[src/rtl/lsu_mem_stage_pkg.sv]
// Shared opcodes, func3 codes and FSM state encoding for the LSU memory stage.
package lsu_mem_stage_pkg;

  localparam logic [6:0] OPC_LOAD  = 7'b0000011;
  localparam logic [6:0] OPC_STORE = 7'b0100011;

  localparam logic [2:0] F3_B  = 3'b000;
  localparam logic [2:0] F3_H  = 3'b001;
  localparam logic [2:0] F3_W  = 3'b010;
  localparam logic [2:0] F3_BU = 3'b100;
  localparam logic [2:0] F3_HU = 3'b101;

  typedef enum logic [1:0] {
    S_IDLE = 2'd0,
    S_REQ  = 2'd1,
    S_RESP = 2'd2,
    S_WB   = 2'd3
  } state_t;

  // Stores only have B/H/W; loads additionally have the unsigned B/H forms.
  function automatic logic f3_reserved(input logic is_store, input logic [2:0] f3);
    if (is_store) return (f3 >= 3'b011);
    return (f3 == 3'b011) || (f3[2:1] == 2'b11);
  endfunction

endpackage

[src/rtl/lsu_align.sv]
// Lane steering for the LSU: byte enables, replicated store data, load extract.
// LSU_MISALIGN_TRAP_EN makes misaligned halfword/word accesses raise misalign.
module lsu_align
  import lsu_mem_stage_pkg::*;
(
  input  logic [2:0]  func3,
  input  logic [1:0]  addr,
  input  logic [31:0] rs2_data,
  input  logic [31:0] rdata,
  output logic [3:0]  be,
  output logic [31:0] wdata,
  output logic [31:0] load_data,
  output logic        misalign
);

`ifdef LSU_MISALIGN_TRAP_EN
  localparam bit TRAP = 1'b1;
`else
  localparam bit TRAP = 1'b0;
`endif

  logic [1:0]  lane;
  logic [15:0] shifted;

  always_comb begin
    lane      = 2'b00;
    be        = 4'b0000;
    wdata     = '0;
    misalign  = 1'b0;
    case (func3)
      F3_B, F3_BU: begin
        lane  = addr;
        be    = 4'b0001 << addr;
        wdata = {4{rs2_data[7:0]}};
      end
      F3_H, F3_HU: begin
        // Without the trap the odd byte offset is simply dropped.
        lane     = {addr[1], 1'b0};
        be       = addr[1] ? 4'b1100 : 4'b0011;
        wdata    = {2{rs2_data[15:0]}};
        misalign = TRAP && addr[0];
      end
      F3_W: begin
        be       = 4'b1111;
        wdata    = rs2_data;
        misalign = TRAP && (addr != 2'b00);
      end
      default: ;
    endcase

    shifted   = 16'(rdata >> {lane, 3'b000});
    load_data = '0;
    case (func3)
      F3_B:    load_data = {{24{shifted[7]}}, shifted[7:0]};
      F3_BU:   load_data = {24'd0, shifted[7:0]};
      F3_H:    load_data = {{16{shifted[15]}}, shifted};
      F3_HU:   load_data = {16'd0, shifted};
      F3_W:    load_data = rdata;
      default: ;
    endcase
  end

endmodule

[src/rtl/lsu_mem_stage.sv]
// Memory-access / writeback stage: request/response handshake to data memory,
// watchdog abort, writeback triple. Optional macro: LSU_MISALIGN_TRAP_EN.
module lsu_mem_stage
  import lsu_mem_stage_pkg::*;
#(
  parameter int TIMEOUT = 16,
  parameter int ADDR_W  = 32
) (
  input  logic              clk,
  input  logic              rst,
  input  logic              start,
  input  logic [6:0]        opcode,
  input  logic [2:0]        func3,
  input  logic              wb_reg,
  input  logic [4:0]        rd_num,
  input  logic [31:0]       alu_out,
  input  logic [31:0]       rs2_data,
  output logic              busy,
  output logic              done,
  output logic              wb_enable,
  output logic [4:0]        wb_rd_num,
  output logic [31:0]       wb_rd_data,
  output logic              bus_err,
  output logic              dmem_req,
  output logic              dmem_we,
  output logic [ADDR_W-1:0] dmem_addr,
  output logic [31:0]       dmem_wdata,
  output logic [3:0]        dmem_be,
  input  logic              dmem_ready,
  input  logic              dmem_rvalid,
  input  logic [31:0]       dmem_rdata
);

  localparam int CNT_W = (TIMEOUT > 1) ? $clog2(TIMEOUT) : 1;

  state_t           state_reg;
  logic [2:0]       func3_reg;
  logic [1:0]       addr_lo_reg;
  logic             rd_write_reg;
  logic [CNT_W-1:0] wd_cnt_reg;

  logic [2:0]  al_func3;
  logic [1:0]  al_addr;
  logic [3:0]  al_be;
  logic [31:0] al_wdata;
  logic [31:0] al_load;
  logic        al_misalign;
  logic        is_load;
  logic        is_store;
  logic        f3_bad;
  logic        timeout_hit;

  // In IDLE the aligner sees live operands; afterwards the latched copies.
  always_comb begin
    al_func3    = (state_reg == S_IDLE) ? func3 : func3_reg;
    al_addr     = (state_reg == S_IDLE) ? alu_out[1:0] : addr_lo_reg;
    is_load     = (opcode == OPC_LOAD);
    is_store    = (opcode == OPC_STORE);
    f3_bad      = f3_reserved(is_store, func3);
    timeout_hit = (TIMEOUT != 0) && (wd_cnt_reg == CNT_W'(TIMEOUT - 1));
  end

  lsu_align u_align (
    .func3     (al_func3),
    .addr      (al_addr),
    .rs2_data  (rs2_data),
    .rdata     (dmem_rdata),
    .be        (al_be),
    .wdata     (al_wdata),
    .load_data (al_load),
    .misalign  (al_misalign)
  );

  always_ff @(posedge clk) begin
    if (rst) begin
      state_reg    <= S_IDLE;
      func3_reg    <= '0;
      addr_lo_reg  <= '0;
      rd_write_reg <= 1'b0;
      wd_cnt_reg   <= '0;
      busy         <= 1'b0;
      done         <= 1'b0;
      wb_enable    <= 1'b0;
      wb_rd_num    <= '0;
      wb_rd_data   <= '0;
      bus_err      <= 1'b0;
      dmem_req     <= 1'b0;
      dmem_we      <= 1'b0;
      dmem_addr    <= '0;
      dmem_wdata   <= '0;
      dmem_be      <= '0;
    end else begin
      done      <= 1'b0;
      wb_enable <= 1'b0;
      bus_err   <= 1'b0;
      case (state_reg)
        S_IDLE: begin
          if (start) begin
            func3_reg    <= func3;
            addr_lo_reg  <= alu_out[1:0];
            rd_write_reg <= wb_reg && (rd_num != 5'd0);
            wb_rd_num    <= rd_num;
            wd_cnt_reg   <= '0;
            busy         <= 1'b1;
            if (!(is_load || is_store)) begin
              state_reg  <= S_WB;
              done       <= 1'b1;
              wb_enable  <= wb_reg && (rd_num != 5'd0);
              wb_rd_data <= alu_out;
            end else if (f3_bad || al_misalign) begin
              state_reg  <= S_WB;
              done       <= 1'b1;
              bus_err    <= 1'b1;
              wb_rd_data <= '0;
            end else begin
              state_reg  <= S_REQ;
              dmem_req   <= 1'b1;
              dmem_we    <= is_store;
              dmem_addr  <= {alu_out[ADDR_W-1:2], 2'b00};
              dmem_be    <= al_be;
              dmem_wdata <= is_store ? al_wdata : '0;
              wb_rd_data <= alu_out;
            end
          end
        end
        S_REQ: begin
          // An acceptance in the final watchdog cycle still completes normally.
          if (dmem_ready) begin
            dmem_req <= 1'b0;
            if (dmem_we) begin
              state_reg <= S_WB;
              done      <= 1'b1;
            end else begin
              state_reg  <= S_RESP;
              wd_cnt_reg <= wd_cnt_reg + CNT_W'(1);
            end
          end else if (timeout_hit) begin
            state_reg  <= S_WB;
            dmem_req   <= 1'b0;
            done       <= 1'b1;
            bus_err    <= 1'b1;
            wb_rd_data <= '0;
          end else begin
            wd_cnt_reg <= wd_cnt_reg + CNT_W'(1);
          end
        end
        S_RESP: begin
          if (dmem_rvalid) begin
            state_reg  <= S_WB;
            done       <= 1'b1;
            wb_enable  <= rd_write_reg;
            wb_rd_data <= al_load;
          end else if (timeout_hit) begin
            state_reg  <= S_WB;
            done       <= 1'b1;
            bus_err    <= 1'b1;
            wb_rd_data <= '0;
          end else begin
            wd_cnt_reg <= wd_cnt_reg + CNT_W'(1);
          end
        end
        S_WB: begin
          state_reg <= S_IDLE;
          busy      <= 1'b0;
        end
        default: begin
          state_reg <= S_IDLE;
          busy      <= 1'b0;
        end
      endcase
    end
  end

endmodule

[config.mk]
export PLATFORM = ihp-sg13g2
export DESIGN_NAME = lsu_mem_stage
export DESIGN_NICKNAME = d
export VERILOG_FILES = /design/src/rtl/lsu_mem_stage_pkg.sv /design/src/rtl/lsu_align.sv /design/src/rtl/lsu_mem_stage.sv
export SDC_FILE = /design/constraint.sdc
export NUM_CORES = 1
export LEC_CHECK = 0
export ABC_AREA = 1
export BUFFER_PORTS_ARGS = -buffer_cell sg13g2_buf_2
export CORE_UTILIZATION = 54
export CTS_BUF_LIST = sg13g2_buf_4 sg13g2_buf_8 sg13g2_buf_16
export DETAILED_ROUTE_END_ITERATION = 10
export PLACE_DENSITY = 0.83
export SLEW_MARGIN = 30
export SYNTH_ARGS = -nofsm -noshare
export SYNTH_HDL_FRONTEND = slang
export SYNTH_SLANG_ARGS = --single-unit
[constraint.sdc]
create_clock -name clk -period 1.79 [get_ports clk]
set_clock_uncertainty 0.1 [all_clocks]
set_input_delay 0.2685 -clock clk [delete_from_list [all_inputs] [get_ports clk]]
set_output_delay 0.2685 -clock clk [all_outputs]
set_load 0.005 [all_outputs]
After elaboration in Yosys (flattened, before gate mapping)
Index checks and enable logic that the tools add are counted.
W data, S select, Z words.
{ "classes": {"add_sub_neg": 1, "n_lt_le_gt_ge": 1, "n_eq_ne": 19, "n_shift": 2, "n_mux": 57, "bitwise_logic": 1, "n_reduce_logical": 17} }
{ "op_table": {"columns": ["cell", "n"], "rows": [
  ["$mux W32", 7],
  ["$pmux W32 S3", 2],
  ["$pmux W32 S5", 1],
  ["$shr A32 B5 Y16", 1],
  ["$mux W1", 24],
  ["$mux W4", 6],
  ["$pmux W4 S3", 2],
  ["$mux W2", 7],
  ["$ne A2 B2 Y1 const B", 4],
  ["$pmux W2 S4", 1],
  ["$reduce_and A4 Y1", 2],
  ["$eq A7 B2 Y1 const B", 1],
  ["$eq A7 B6 Y1 const B", 1],
  ["$eq A2 B2 Y1 const B", 3],
  ["$eq A3 B2 Y1 const B", 2],
  ["$eq A3 B3 Y1 const B", 2],
  ["$ne A3 B3 Y1 const B", 2],
  ["$pmux W1 S2", 3],
  ["$pmux W1 S3", 2],
  ["$reduce_and A5 Y1", 1],
  ["$reduce_bool A5 Y1", 1],
  ["$add A4 B1 Y4 const B", 1],
  ["$eq A4 B4 Y1 const B", 1],
  ["$pmux W2 S2", 1],
  ["16 further kinds", 20]
]} }
{ "word_totals": {"reg_bits": 121, "input_bits": 117, "out_inout_bits": 111} }

Depth between registers and ports, before layout
Gate-level depths: netlist of the first run.
{ "logic_depth": {"word_depth": 9, "ltp_mapped": 15, "ltp_nobuf": 13} }

Hierarchy
A second synthesis of the first run with hierarchy kept.
{ "unflattened": {"cells_unflattened": 1067, "hier_area_um2": 13836.3} }
{ "modules_own_cells": {"columns": ["module", "instances", "cells_each", "area_per_inst_um2", "seq_area_each_um2"], "rows": [
  ["lsu_mem_stage", 1, 778, 11554.1, 5927.6],
  ["lsu_align", 1, 289, 2282.2, 0.0]
]} }

Worst setup path before layout of the first run
OpenSTA, ideal clock, no wires.
{ "synth_timing": {"path_kind": "register to register", "start": "reg state_reg[0]", "end": "reg wb_rd_data[9]", "setup_ps": 122, "arrival_time_ps": 1292, "required_ps": 1568, "path_slack_ps": 275, "path_stages_with_launch": 16, "synth_period_minus_slack_ps": 1515, "cell_sequence": "dfrbpq_1 -> buf_16 -> nor2_2 -> buf_8 -> nor2b_2 -> nor2_2 -> buf_4 -> nand2_1 -> nor3_1 -> nor2_2 -> nand2_2 -> nand2_2 -> buf_8 -> o21ai_1 -> nand2_2 -> a21oi_2"} }
{ "synth_between": {"elab_chain_len": 9, "word_cells_on_any_way": 21} }
{ "synth_lines": {"columns": ["element", "line", "text"], "rows": [
  ["start: declaration", "lsu_mem_stage.sv:36", "state_t state_reg;"],
  ["start signal: assignment", "lsu_mem_stage.sv:76", "state_reg <= S_IDLE;"],
  ["start signal: assignment", "lsu_mem_stage.sv:106", "state_reg <= S_WB;"],
  ["start signal: assignment", "lsu_mem_stage.sv:111", "state_reg <= S_WB;"],
  ["$logic_not A2 Y1", "lsu_mem_stage.sv:55, lsu_mem_stage.sv:56, lsu_mem_stage.sv:96", null],
  ["$mux W3", "lsu_mem_stage.sv:55", "al_func3 = (state_reg == S_IDLE) ? func3 : func3_reg;"],
  ["$eq A3 B1 Y1 (tied with other cells)", "lsu_align.sv:30, lsu_align.sv:53", null],
  ["$reduce_or A2 Y1", "lsu_align.sv:30", "case (func3)"],
  ["$pmux W2 S2", "lsu_align.sv:30", null],
  ["$shr A32 B5 Y16", "lsu_align.sv:51", "shifted = 16'(rdata >> {lane, 3'b000});"],
  ["$pmux W32 S5", "lsu_align.sv:53", "case (func3)"],
  ["$mux W32", "lsu_mem_stage.sv:148", "if (dmem_rvalid) begin"],
  ["$pmux W32 S3", "lsu_mem_stage.sv:96", "case (state_reg)"],
  ["end signal: assignment", "lsu_mem_stage.sv:109", "wb_rd_data <= alu_out;"],
  ["end signal: assignment", "lsu_mem_stage.sv:122", "wb_rd_data <= alu_out;"],
  ["end signal: assignment", "lsu_mem_stage.sv:152", "wb_rd_data <= al_load;"],
  ["end: declaration", "lsu_mem_stage.sv:22", "output logic [31:0] wb_rd_data,"]
]} }
Several ways; a longest one is shown, not always the timed one.
A chain may end at the register's enable or synchronous reset.

Worst setup path after layout of the first run
{ "layout_timing": {"start": "reg state_reg[1]", "end": "reg wb_rd_data[4]"} }
The elaborated chain is that of the path after synthesis.

==> results.json, run 1 <==
{
  "status": "finished with violations",
  "violations": "max-fanout violations",
  "clk_pin_slew_ns": 0.02,
  "reg2reg_slack_ns": 0.06,
  "cp-start-kind": "flip-flop",
  "r2r_end": "wb_rd_data[4]$_SDFFE_PP0P_",
  "worstPathRequired_ns": 1.93,
  "n_fill_cell": 1019,
  "hpwl_mm": 27.7,
  "min_period_ns": 1.73,
  "cts_tree": "done",
  "ys_ff_latch": 121,
  "hold_ws_ns": 0.0175,
  "ys_warn_count": 1,
  "total_power_mw": 10.1,
  "syn_area_per_cell_um2": 13.6,
  "wl_metal3_mm": 15.2,
  "report.final.slew_viol_count": 0,
  "slowest_stage": "dfrbpq_2",
  "hold_class": "in -> reg",
  "p_int_mw": 7.60,
  "grt_pass1_wl_mm": 54.0,
  "final_common_cell": "buf_2",
  "post-route-drc-count": 0,
  "die-width_um": 190,
  "drive_gt1_frac": 0.247,
  "mostFrequentLayoutCells": "buf_2, nand2_1, o21ai_1",
  "worst_pin_slew_ns": 0.232,
  "core_um2": 23300,
  "fp-row-count": 40,
  "post_dp_cell_area_um2": 16200,
  "cp_top_family": "simple AND/OR/NAND/NOR gates",
  "r2r_start": "state_reg[1]$_SDFFE_PP0P_",
  "leakage_nw": 438,
  "crit_arrival_ns": 1.87,
  "clock.fmax_mhz": 578,
  "synth_top_area_cell": "dfrbpq_1",
  "grt_max_degree": 17,
  "ys_top_cells_by_area": "dfrbpq_1, o21ai_1, nand2_1",
  "largestRegisters": "dmem_wdata (32), wb_rd_data (32), dmem_addr (30)",
  "grt_overflow": 0,
  "clk_latency_ns": 0.37,
  "wl_per_cell_um": 24.9,
  "netSwitchingPower_mw": 2.51,
  "start_util": 0.555,
  "min_path_cells": 3,
  "setup_violations": 0,
  "critPathMaxFanout": 6,
  "antenna_found_initial": 0,
  "critPathKind": "reg -> reg",
  "die_y_um": 190,
  "numPortBuffers": 225,
  "syn-cell-area_um2": 12900,
  "viasPerCell": 5.49,
  "min_to": "dmem_addr[15]$_SDFFE_PP0P_",
  "fanout_violations": 1,
  "cpPeakStageDelay_ns": 0.19,
  "yosysUniqueCellTypes": 31,
  "synth_cells": 952,
  "crit_chain": "buf_2 -> inv_4 -> nand2_2 -> nand2_2 -> nand2_2 -> nor2_2 -> buf_1 -> buf_1 -> buf_1 -> buf_1 -> nand2_1 -> nand2_1 -> nand2_1 -> nand3_1 -> nand2_1 -> nand2_1 -> nand2_1 -> a21oi_2",
  "num_antenna_cells": 0,
  "drv_cap": 0,
  "tap_cells": 0,
  "critPathBufInv": 6,
  "sequentialPowerShare": 0.410,
  "finish.net_count": 1579,
  "wl_metal2_mm": 19.4,
  "hold_viol": 0,
  "pin_count": 228,
  "final_area_um2": 18500,
  "grt_usage": 0.131,
  "drt_pass1_iterations": 5,
  "reg2regPathDepth": 18,
  "place.gp.congestion": 0.569,
  "cts_made_buffers": 49,
  "drt_iter0_drc": 630,
  "relSlewSlack": 0.907,
  "area_growth_pct": 43.3,
  "grt_pass1_vias": 7825,
  "wl_metal4_mm": 1.92,
  "cp_common_cell": "nand2_1",
  "ant_nets": 0,
  "yosysTopAreaCellShare": 0.458,
  "vias": 8053,
  "wl_mm": 36.5,
  "end_kind": "flip-flop",
  "worstSetupStartpoint": "state_reg[1]$_SDFFE_PP0P_",
  "ys_seq_area_frac": 0.458,
  "fin_crit_sh": 0.967,
  "power_switching_share": 0.249,
  "clock-sinks": 121,
  "dieArea_um2": 36000,
  "hold_start": "alu_out[15]",
  "cts_buffer_depth": 3,
  "pwr-share-clk": 0.370,
  "power.density_nw_per_um2": 546,
  "peakVddDrop_mv": 39.6,
  "cts-root-buf": "buf_8",
  "pwr-share-comb": 0.220,
  "cts_max_level": 5
}
## kinds of logic (layout without fill, tap and decap cells)
logic type      Yosys count  after routing  synth area share
simple gates            351            351             0.225
compound gates          289            289             0.210
buf+inv                 189            583             0.106
flops                   121            121             0.458
other cells               2            123           0.00112
## synthesized netlist by cell type (all sizes together)
| cell type | n |
|---|---|
| a221oi | 3 |
| tielo | 1 |
| buf | 61 |
| inv | 128 |
| a21oi | 113 |
| nand4 | 2 |
| nand3 | 47 |
| nand2 | 170 |
| nor3 | 13 |
| nor2b | 22 |
| a22oi | 31 |
| nand2b | 33 |
| o21ai | 142 |
| and2 | 3 |
| tiehi | 1 |
| nor4 | 2 |
| and3 | 2 |
| nor2 | 57 |
| dfrbpq | 121 |
## what timing repair did
| action | 4_1_cts | 5_1_grt |
|---|---|---|
| gates resized for setup | 2 | 19 |
| hold buffers | 24 | 5 |
| hold endpoints to repair | 27 | 5 |
| setup buffers | 3 | 28 |
| setup endpoints to repair | 9 | 58 |
| pin swaps | 0 | 8 |
## routing by layer
metal   up-vias  share of wire  global-route usage
Metal1     4116              -                   -
Metal2     3645           0.53               0.339
Metal3      292           0.42               0.196
Metal4        0          0.052             0.00557
Metal5        -              0                   0
## power groups by stage
stage	clock network, mW	registers (mW)	logic [mW]
finish	3.74	4.15	2.23
global route	3.92	4.16	2.44
CTS	3.75	4.14	2.06
detailed placement	0	4.16	2.00
global placement	0	4.15	1.94
floorplan	0	4.15	1.31
## area by class of cell
class                           count  area, µm²  share of cell area
Clock buffer                       49       1500              0.0812
Inverter                          128        724              0.0391
Multi-Input combinational cell    640       5660               0.305
Sequential cell                   121       5930               0.320
Timing Repair Buffer              399       3780               0.204
Tie cell                          123        893              0.0482
Clock inverter                      7       38.1             0.00206
## worst min-delay path: stages
cell and delay [ns]:
buf_2 0.06, o21ai_1 0.08, a21oi_1 0.03
## worst max path at each step
| stage | end | slack [ns] | depth (start not counted) |
|---|---|---|---|
| floorplan | wb_rd_data[9]$_SDFFE_PP0P_ | 0.28 | 15 |
| global placement | wb_rd_data[29]$_SDFFE_PP0P_ | 0.05 | 14 |
| detailed placement | dmem_we$_SDFFE_PP0P_ | -0.14 | 13 |
| CTS | wb_rd_data[19]$_SDFFE_PP0P_ | -0.003 | 10 |
| global route | wb_rd_data[4]$_SDFFE_PP0P_ | -0.02 | 18 |
| finish | wb_rd_data[4]$_SDFFE_PP0P_ | 0.06 | 18 |
## through the flow
| stage | TNS [ns] | cells | worst slack (ns) | utilization |
|---|---|---|---|---|
| floorplan | 0 | 1073 | 0.275 | - |
| global placement | 0 | 1349 | 0.0541 | 0.695 |
| detailed placement | -1.41 | 1351 | -0.138 | 0.696 |
| CTS | -0.00266 | 1434 | -0.00266 | 0.780 |
| global route | -0.0365 | 1467 | -0.0155 | 0.795 |
| finish | 0 | 1467 | 0.0591 | 0.795 |
Note: power is estimated with default switching activity, not from simulation.
==> run 2, diff against run 1 <==
CORE_UTILIZATION = 50   (was 54)
PLACE_DENSITY = 0.78   (was 0.83)
REMOVE_ABC_BUFFERS = 1   (was unset)
==> run 2 against run 1 <==
Against the previous run:
- the flow still finishes with violations (max-fanout violations)
- sequential share of layout area rose by 0.71 points
- sequential cell count did not move
- design area fell by 2.1%
- critical endpoint is now wb_rd_data[17]$_SDFFE_PP0P_
- largest cell class unchanged
- critical path depth fell by 3
- combinational power fell by 6%
- sequential power barely moved
- cell count fell by 2.8%
- clock power barely moved
- via count fell by 4.1%
==> results.json, run 2 (synthesized netlist as in run 1, its figures left out) <==
{
  "setup_violations": 0,
  "clk_latency_ns": 0.37,
  "utilization": 0.713,
  "final_area_um2": 18100,
  "slowest_stage": "dfrbpq_2",
  "core_um2": 25500,
  "cp_top_family": "simple AND/OR/NAND/NOR gates",
  "r2r_end": "wb_rd_data[17]$_SDFFE_PP0P_",
  "multi_input_area_um2": 5640,
  "cts_made_buffers": 49,
  "power.density_nw_per_um2": 550,
  "crit_arrival_ns": 1.82,
  "mostFrequentLayoutCells": "buf_2, nand2_1, o21ai_1",
  "drive_gt1_frac": 0.250,
  "total_power_mw": 9.98,
  "pin_count": 228,
  "min_period_ns": 1.68,
  "grt_overflow": 0,
  "viasPerCell": 5.42,
  "report.final.slew_viol_count": 0,
  "die-width_um": 196,
  "fanout_violations": 1,
  "reg2regPathDepth": 15,
  "cpPeakStageDelay_ns": 0.20,
  "finish.net_count": 1538,
  "area_growth_pct": 40.2,
  "die_y_um": 196,
  "endpoint": "wb_rd_data[17]$_SDFFE_PP0P_",
  "antenna_found_initial": 0,
  "leakage_nw": 587,
  "cts_max_level": 5,
  "cts_buffer_depth": 3,
  "post-route-drc-count": 0,
  "cp_common_cell": "nand2_2",
  "start_util": 0.508,
  "drv_cap": 0,
  "wl_mm": 33.9,
  "largestRegisters": "dmem_wdata (32), wb_rd_data (32), dmem_addr (30)",
  "clock-sinks": 121,
  "grt_usage": 0.115,
  "hold_viol": 0,
  "cp.depth": 15,
  "hold_class": "in -> reg",
  "place.gp.congestion": 0.536,
  "num_antenna_cells": 0,
  "drt_pass1_iterations": 4,
  "peakVddDrop_mv": 48.8,
  "dieArea_um2": 38400,
  "numPortBuffers": 225,
  "placedCellCount": 1337,
  "post_dp_cell_area_um2": 16100,
  "grt_max_degree": 17,
  "wl_per_cell_um": 23.8,
  "tap_cells": 0,
  "fp-row-count": 42,
  "final_common_cell": "buf_2",
  "relSlewSlack": 0.900,
  "worst_pin_slew_ns": 0.252,
  "status": "finished with violations",
  "critPathBufInv": 3,
  "seqCellArea_um2": 5930,
  "cts_tree": "done",
  "clk_pin_slew_ns": 0.02,
  "reg2reg_slack_ns": 0.11,
  "layout.cells.non_filler": 1426,
  "drt_iter0_drc": 471,
  "vias": 7726,
  "violations": "max-fanout violations",
  "grt_pass1_vias": 7675,
  "cp-start-kind": "flip-flop",
  "n_fill_cell": 1250,
  "critPathMaxFanout": 8,
  "ant_nets": 0,
  "crit_chain": "buf_2 -> inv_8 -> nand2_2 -> nand2b_2 -> nand2_2 -> nand2_2 -> nand2_1 -> nor2b_1 -> nor2_2 -> nand2_2 -> nand2_2 -> buf_8 -> nand3_1 -> nand2_1 -> a21oi_1",
  "end_kind": "flip-flop",
  "hpwl_mm": 26.5,
  "worstPathRequired_ns": 1.93,
  "critPathKind": "reg -> reg",
  "worstSetupStartpoint": "state_reg[0]$_SDFFE_PP0P_",
  "fin_crit_sh": 0.938,
  "r2r_start": "state_reg[0]$_SDFFE_PP0P_",
  "cts-root-buf": "buf_8",
  "clock.fmax_mhz": 596,
  "grt_pass1_wl_mm": 50.9
}
-- run 2: cell types whose count changed in the layout (fill, tap and decap cells not counted), moves of 4 or more --
cell           delta
nand2_1           +4
dlygate4sd3_1    -11
buf_8             +4
nand2_2           -4
buf_1            -30
buf_4             -6
-- run 2: metrics by stage --
stage	setup TNS (ns)	hold slack [ns]	setup slack (ns)
global placement	0	0.174	0.0910
global route	-0.0737	0.000170	-0.0198
CTS	0	0.000211	0.0365
detailed placement	0	0.176	0.0376
finish	0	0.0181	0.111
floorplan	-117.03	0.169	-1.91
-- run 2: where the power goes --
part,total [mW],internal (mW),switching [mW]
Combinational,2.09,0.839,1.25
Clock,3.73,2.66,1.07
Sequential,4.15,4.03,0.122
Total,9.98,7.53,2.45
-- run 2: how the worst min path moves through the flow --
stage                                     startpoint                          to  slack, ns  cells past startpoint
after floorplan            func3_reg[2]$_SDFFE_PP0P_   func3_reg[2]$_SDFFE_PP0P_       0.17                      2
after global placement     dmem_addr[6]$_SDFFE_PP0P_   dmem_addr[6]$_SDFFE_PP0P_       0.17                      2
after detailed placement  dmem_wdata[1]$_SDFFE_PP0P_  dmem_wdata[1]$_SDFFE_PP0P_       0.18                      2
after CTS                                alu_out[19]  dmem_addr[19]$_SDFFE_PP0P_     0.0002                      3
after global routing                      alu_out[8]   dmem_addr[8]$_SDFFE_PP0P_     0.0002                      3
final                                     alu_out[3]   dmem_addr[3]$_SDFFE_PP0P_       0.02                      3
-- run 2: worst register-to-register path, stage by stage (launching register included) --
cell and delay [ns]:
dfrbpq_2 0.20, buf_2 0.11, inv_8 0.03, nand2_2 0.11, nand2b_2 0.05, nand2_2 0.10, nand2_2 0.10, nand2_1 0.11
nor2b_1 0.09, nor2_2 0.06, nand2_2 0.03, nand2_2 0.14, buf_8 0.13, nand3_1 0.05, nand2_1 0.07, a21oi_1 0.07
-- run 2: area by class of cell --
| class | instances | area share |
|---|---|---|
| Tie cell | 123 | 0.0492 |
| Multi-Input combinational cell | 640 | 0.311 |
| Clock buffer | 49 | 0.0829 |
| Timing Repair Buffer | 358 | 0.188 |
| Inverter | 128 | 0.0397 |
| Clock inverter | 7 | 0.00210 |
| Sequential cell | 121 | 0.327 |
-- run 2: repair_timing --
action / CTS / global route
hold buffers: 17 / 1
setup buffers: 0 / 15
setup endpoints to repair: 0 / 47
resized for setup: 0 / 24
endpoints found under the hold margin: 16 / 1
-- run 2: routing by layer --
metal	wire length (µm)	track usage
Metal2	17800	0.295
Metal3	14300	0.174
Metal4	1880	0.00672
Metal5	0	0
==> run 3, diff against run 2 <==
PLACE_DENSITY = 0.77   (was 0.78)
SYNTH_HIERARCHICAL = 1   (was unset)
==> run 3 against run 2 <==
Against the previous run:
- the flow finishes with violations (max-fanout violations, negative setup slack)
- power decreased by 0.56%
- worst hold slack got worse by 0.0010 ns
- synthesized cell count increased by 12%
- synthesized area increased by 7.0%
- critical path depth increased by 3
- critical endpoint is now wb_rd_data[9]$_SDFFE_PP0P_
==> results.json, run 3 <==
{
  "synth_comb_area_leader": "simple AND/OR/NAND/NOR gates",
  "grt_busiest_layer": "Metal2",
  "drt_pass1_iterations": 5,
  "worst_pin_slew_ns": 0.385,
  "grt_use_metal2": 0.283,
  "hold_start": "alu_out[24]",
  "ys_seq_area_frac": 0.428,
  "critPathMaxFanout": 7,
  "crit_arrival_ns": 1.94,
  "hold_ws_ns": 0.0171,
  "antenna_found_initial": 0,
  "critPathKind": "reg -> reg",
  "grt_use_metal4": 0.00353,
  "hold_viol": 0,
  "clk_latency_ns": 0.37,
  "ys_ff_latch": 121,
  "fin_crit_sh": 1.00,
  "synth_flop_cell": "dfrbpq_1",
  "pin_count": 228,
  "peakVddDrop_mv": 23.6,
  "clk_pin_slew_ns": 0.02,
  "mostFrequentLayoutCells": "buf_2, nor2b_1, nand2_1",
  "relSlewSlack": 0.847,
  "reg2reg_slack_ns": -0.006,
  "grt_overflow": 0,
  "die_y_um": 201,
  "layout.cells.non_filler": 1578,
  "setup_violations": 3,
  "die-width_um": 201,
  "reg2regPathDepth": 18,
  "wl_per_cell_um": 22.7,
  "cp-start-kind": "flip-flop",
  "leakage_nw": 604,
  "total_power_mw": 9.92,
  "largestRegisters": "dmem_wdata (32), wb_rd_data (32), dmem_addr (30)",
  "ys_top_cells_by_area": "dfrbpq_1, nor2b_1, nand2_1",
  "cts_buffer_depth": 3,
  "syn_area_per_cell_um2": 13.0,
  "layout_setup_ws_ns": -0.00617,
  "yosys.area_share.simple": 0.326,
  "post-route-drc-count": 0,
  "wl_mm": 35.9,
  "cts_max_level": 5,
  "tap_cells": 0,
  "hold_class": "in -> reg",
  "end_kind": "flip-flop",
  "setup_tns_ns": -0.00989,
  "grt_max_degree": 17,
  "placedCellCount": 1477,
  "n_fill_cell": 1321,
  "status": "finished with violations",
  "ant_nets": 0,
  "clock.fmax_mhz": 557,
  "hpwl_mm": 28.2,
  "clock-sinks": 121,
  "numPortBuffers": 225,
  "grt_pass1_wl_mm": 54.3,
  "drt_iter0_drc": 432,
  "grt_pass1_vias": 8447,
  "min_to": "dmem_addr[24]$_SDFFE_PP0P_",
  "r2r_start": "state_reg[0]$_SDFFE_PP0P_",
  "min_path_cells": 3,
  "vias": 8297,
  "synth_common_cells": "nor2b_1, nand2_1, dfrbpq_1, inv_1, o21ai_1",
  "place.gp.congestion": 0.576,
  "utilization": 0.725,
  "min_period_ns": 1.80,
  "viasPerCell": 5.26,
  "metal3_usage": 0.190,
  "num_antenna_cells": 0,
  "report.final.slew_viol_count": 0,
  "yosysUniqueCellTypes": 23,
  "r2r_end": "wb_rd_data[9]$_SDFFE_PP0P_",
  "dieArea_um2": 40500,
  "drive_gt1_frac": 0.217,
  "synthMuxAreaShare": 0,
  "cts_made_buffers": 49,
  "violations": "max-fanout violations, negative setup slack",
  "yosysMostFrequentCell": "nor2b_1",
  "cts-root-buf": "buf_8",
  "syn-cell-area_um2": 13800,
  "power.density_nw_per_um2": 507,
  "area_growth_pct": 41.4,
  "cts_tree": "done",
  "drv_cap": 0,
  "fp-row-count": 43,
  "grt_usage": 0.117,
  "synth_cells": 1067,
  "synthXorXnorAreaFrac": 0,
  "rsz0062_at_grt": "yes",
  "worstPathRequired_ns": 1.93,
  "yosysTopAreaCellShare": 0.428,
  "synth_top_area_cell": "dfrbpq_1",
  "core_um2": 27000,
  "finish.net_count": 1690,
  "start_util": 0.513,
  "ys_warn_count": 4,
  "synth_compound_area_frac": 0.141,
  "final_common_cell": "buf_2",
  "fanout_violations": 1
}
## run 3: changes by cell type after synthesis, moves of 13 or more
| cell | change |
|---|---|
| a21oi_1 | -13 |
| a22oi_1 | -22 |
| nand2_1 | +43 |
| nand2_2 | -18 |
| nand2b_1 | -29 |
| nand4_1 | +31 |
| nor2b_1 | +177 |
| o21ai_1 | -35 |
## run 3: cell families (layout without fill, tap and decap cells)
kind of cell	count (synthesis)	after routing
buf+inv	195	585
flops	121	121
other cells	3	124
simple gates	535	535
compound gates	213	213
## run 3: final cells by class
class / instances / area (µm²) / share of cell area
multi-input combinational: 748 / 6530 / 0.334
sequential: 121 / 5930 / 0.303
timing repair buffer: 413 / 4020 / 0.206
clock buffer: 49 / 1500 / 0.0769
tie: 124 / 900 / 0.0460
inverter: 116 / 639 / 0.0326
clock inverter: 7 / 38.1 / 0.00195
## run 3: stage by stage
step | instance area [µm²] | setup slack [ns]
floorplan | 13900 | -1.40
global placement | 17200 | -0.0353
detailed placement | 17200 | -0.0833
CTS | 19300 | 0.00426
global route | 19600 | -0.120
finish | 19600 | -0.00617
## run 3: power by group
part	switching [mW]	internal, mW
Combinational	1.24	1.00
Clock	1.06	2.66
Sequential	0.0601	3.90
Total	2.36	7.56
## run 3: worst max-delay path by stage
stage,start,depth (start not counted),end
after floorplan,state_reg[1]$_SDFFE_PP0P_,14,wb_rd_data[10]$_SDFFE_PP0P_
after global placement,state_reg[0]$_SDFFE_PP0P_,17,wb_rd_data[6]$_SDFFE_PP0P_
after detailed placement,state_reg[0]$_SDFFE_PP0P_,17,wb_rd_data[6]$_SDFFE_PP0P_
after CTS,func3[0],18,wb_rd_data[9]$_SDFFE_PP0P_
after global routing,state_reg[0]$_SDFFE_PP0P_,16,wb_rd_data[27]$_SDFFE_PP0P_
final,state_reg[0]$_SDFFE_PP0P_,18,wb_rd_data[9]$_SDFFE_PP0P_
## run 3: repair_timing
item	4_1_cts	5_1_grt
pin swaps	2	5
setup buffers	4	12
hold endpoints to repair	28	3
gates resized for setup	6	34
endpoints found under the setup margin	32	47
hold buffers	27	3
## run 3: worst max-delay path, cell delays in order, from the launching register on
cell and delay [ns]:
dfrbpq_2 0.18, nor2_2 0.12, buf_8 0.11, nor2_1 0.04
a21oi_2 0.10, inv_2 0.05, nor2_2 0.11, nand2_1 0.08
nand3_1 0.06, nand2_1 0.11, nor3_2 0.11, buf_8 0.11
nor2_1 0.03, nand2_1 0.04, nand2_1 0.06, nor2b_1 0.08
nor2b_1 0.07, nor2b_1 0.04, nor2b_1 0.06
## run 3: per-layer routing
layer | routed length, µm | share of wire
Metal5 | 2 | 0.000056
Metal3 | 16300 | 0.45
Metal2 | 18300 | 0.51
Metal4 | 1290 | 0.036
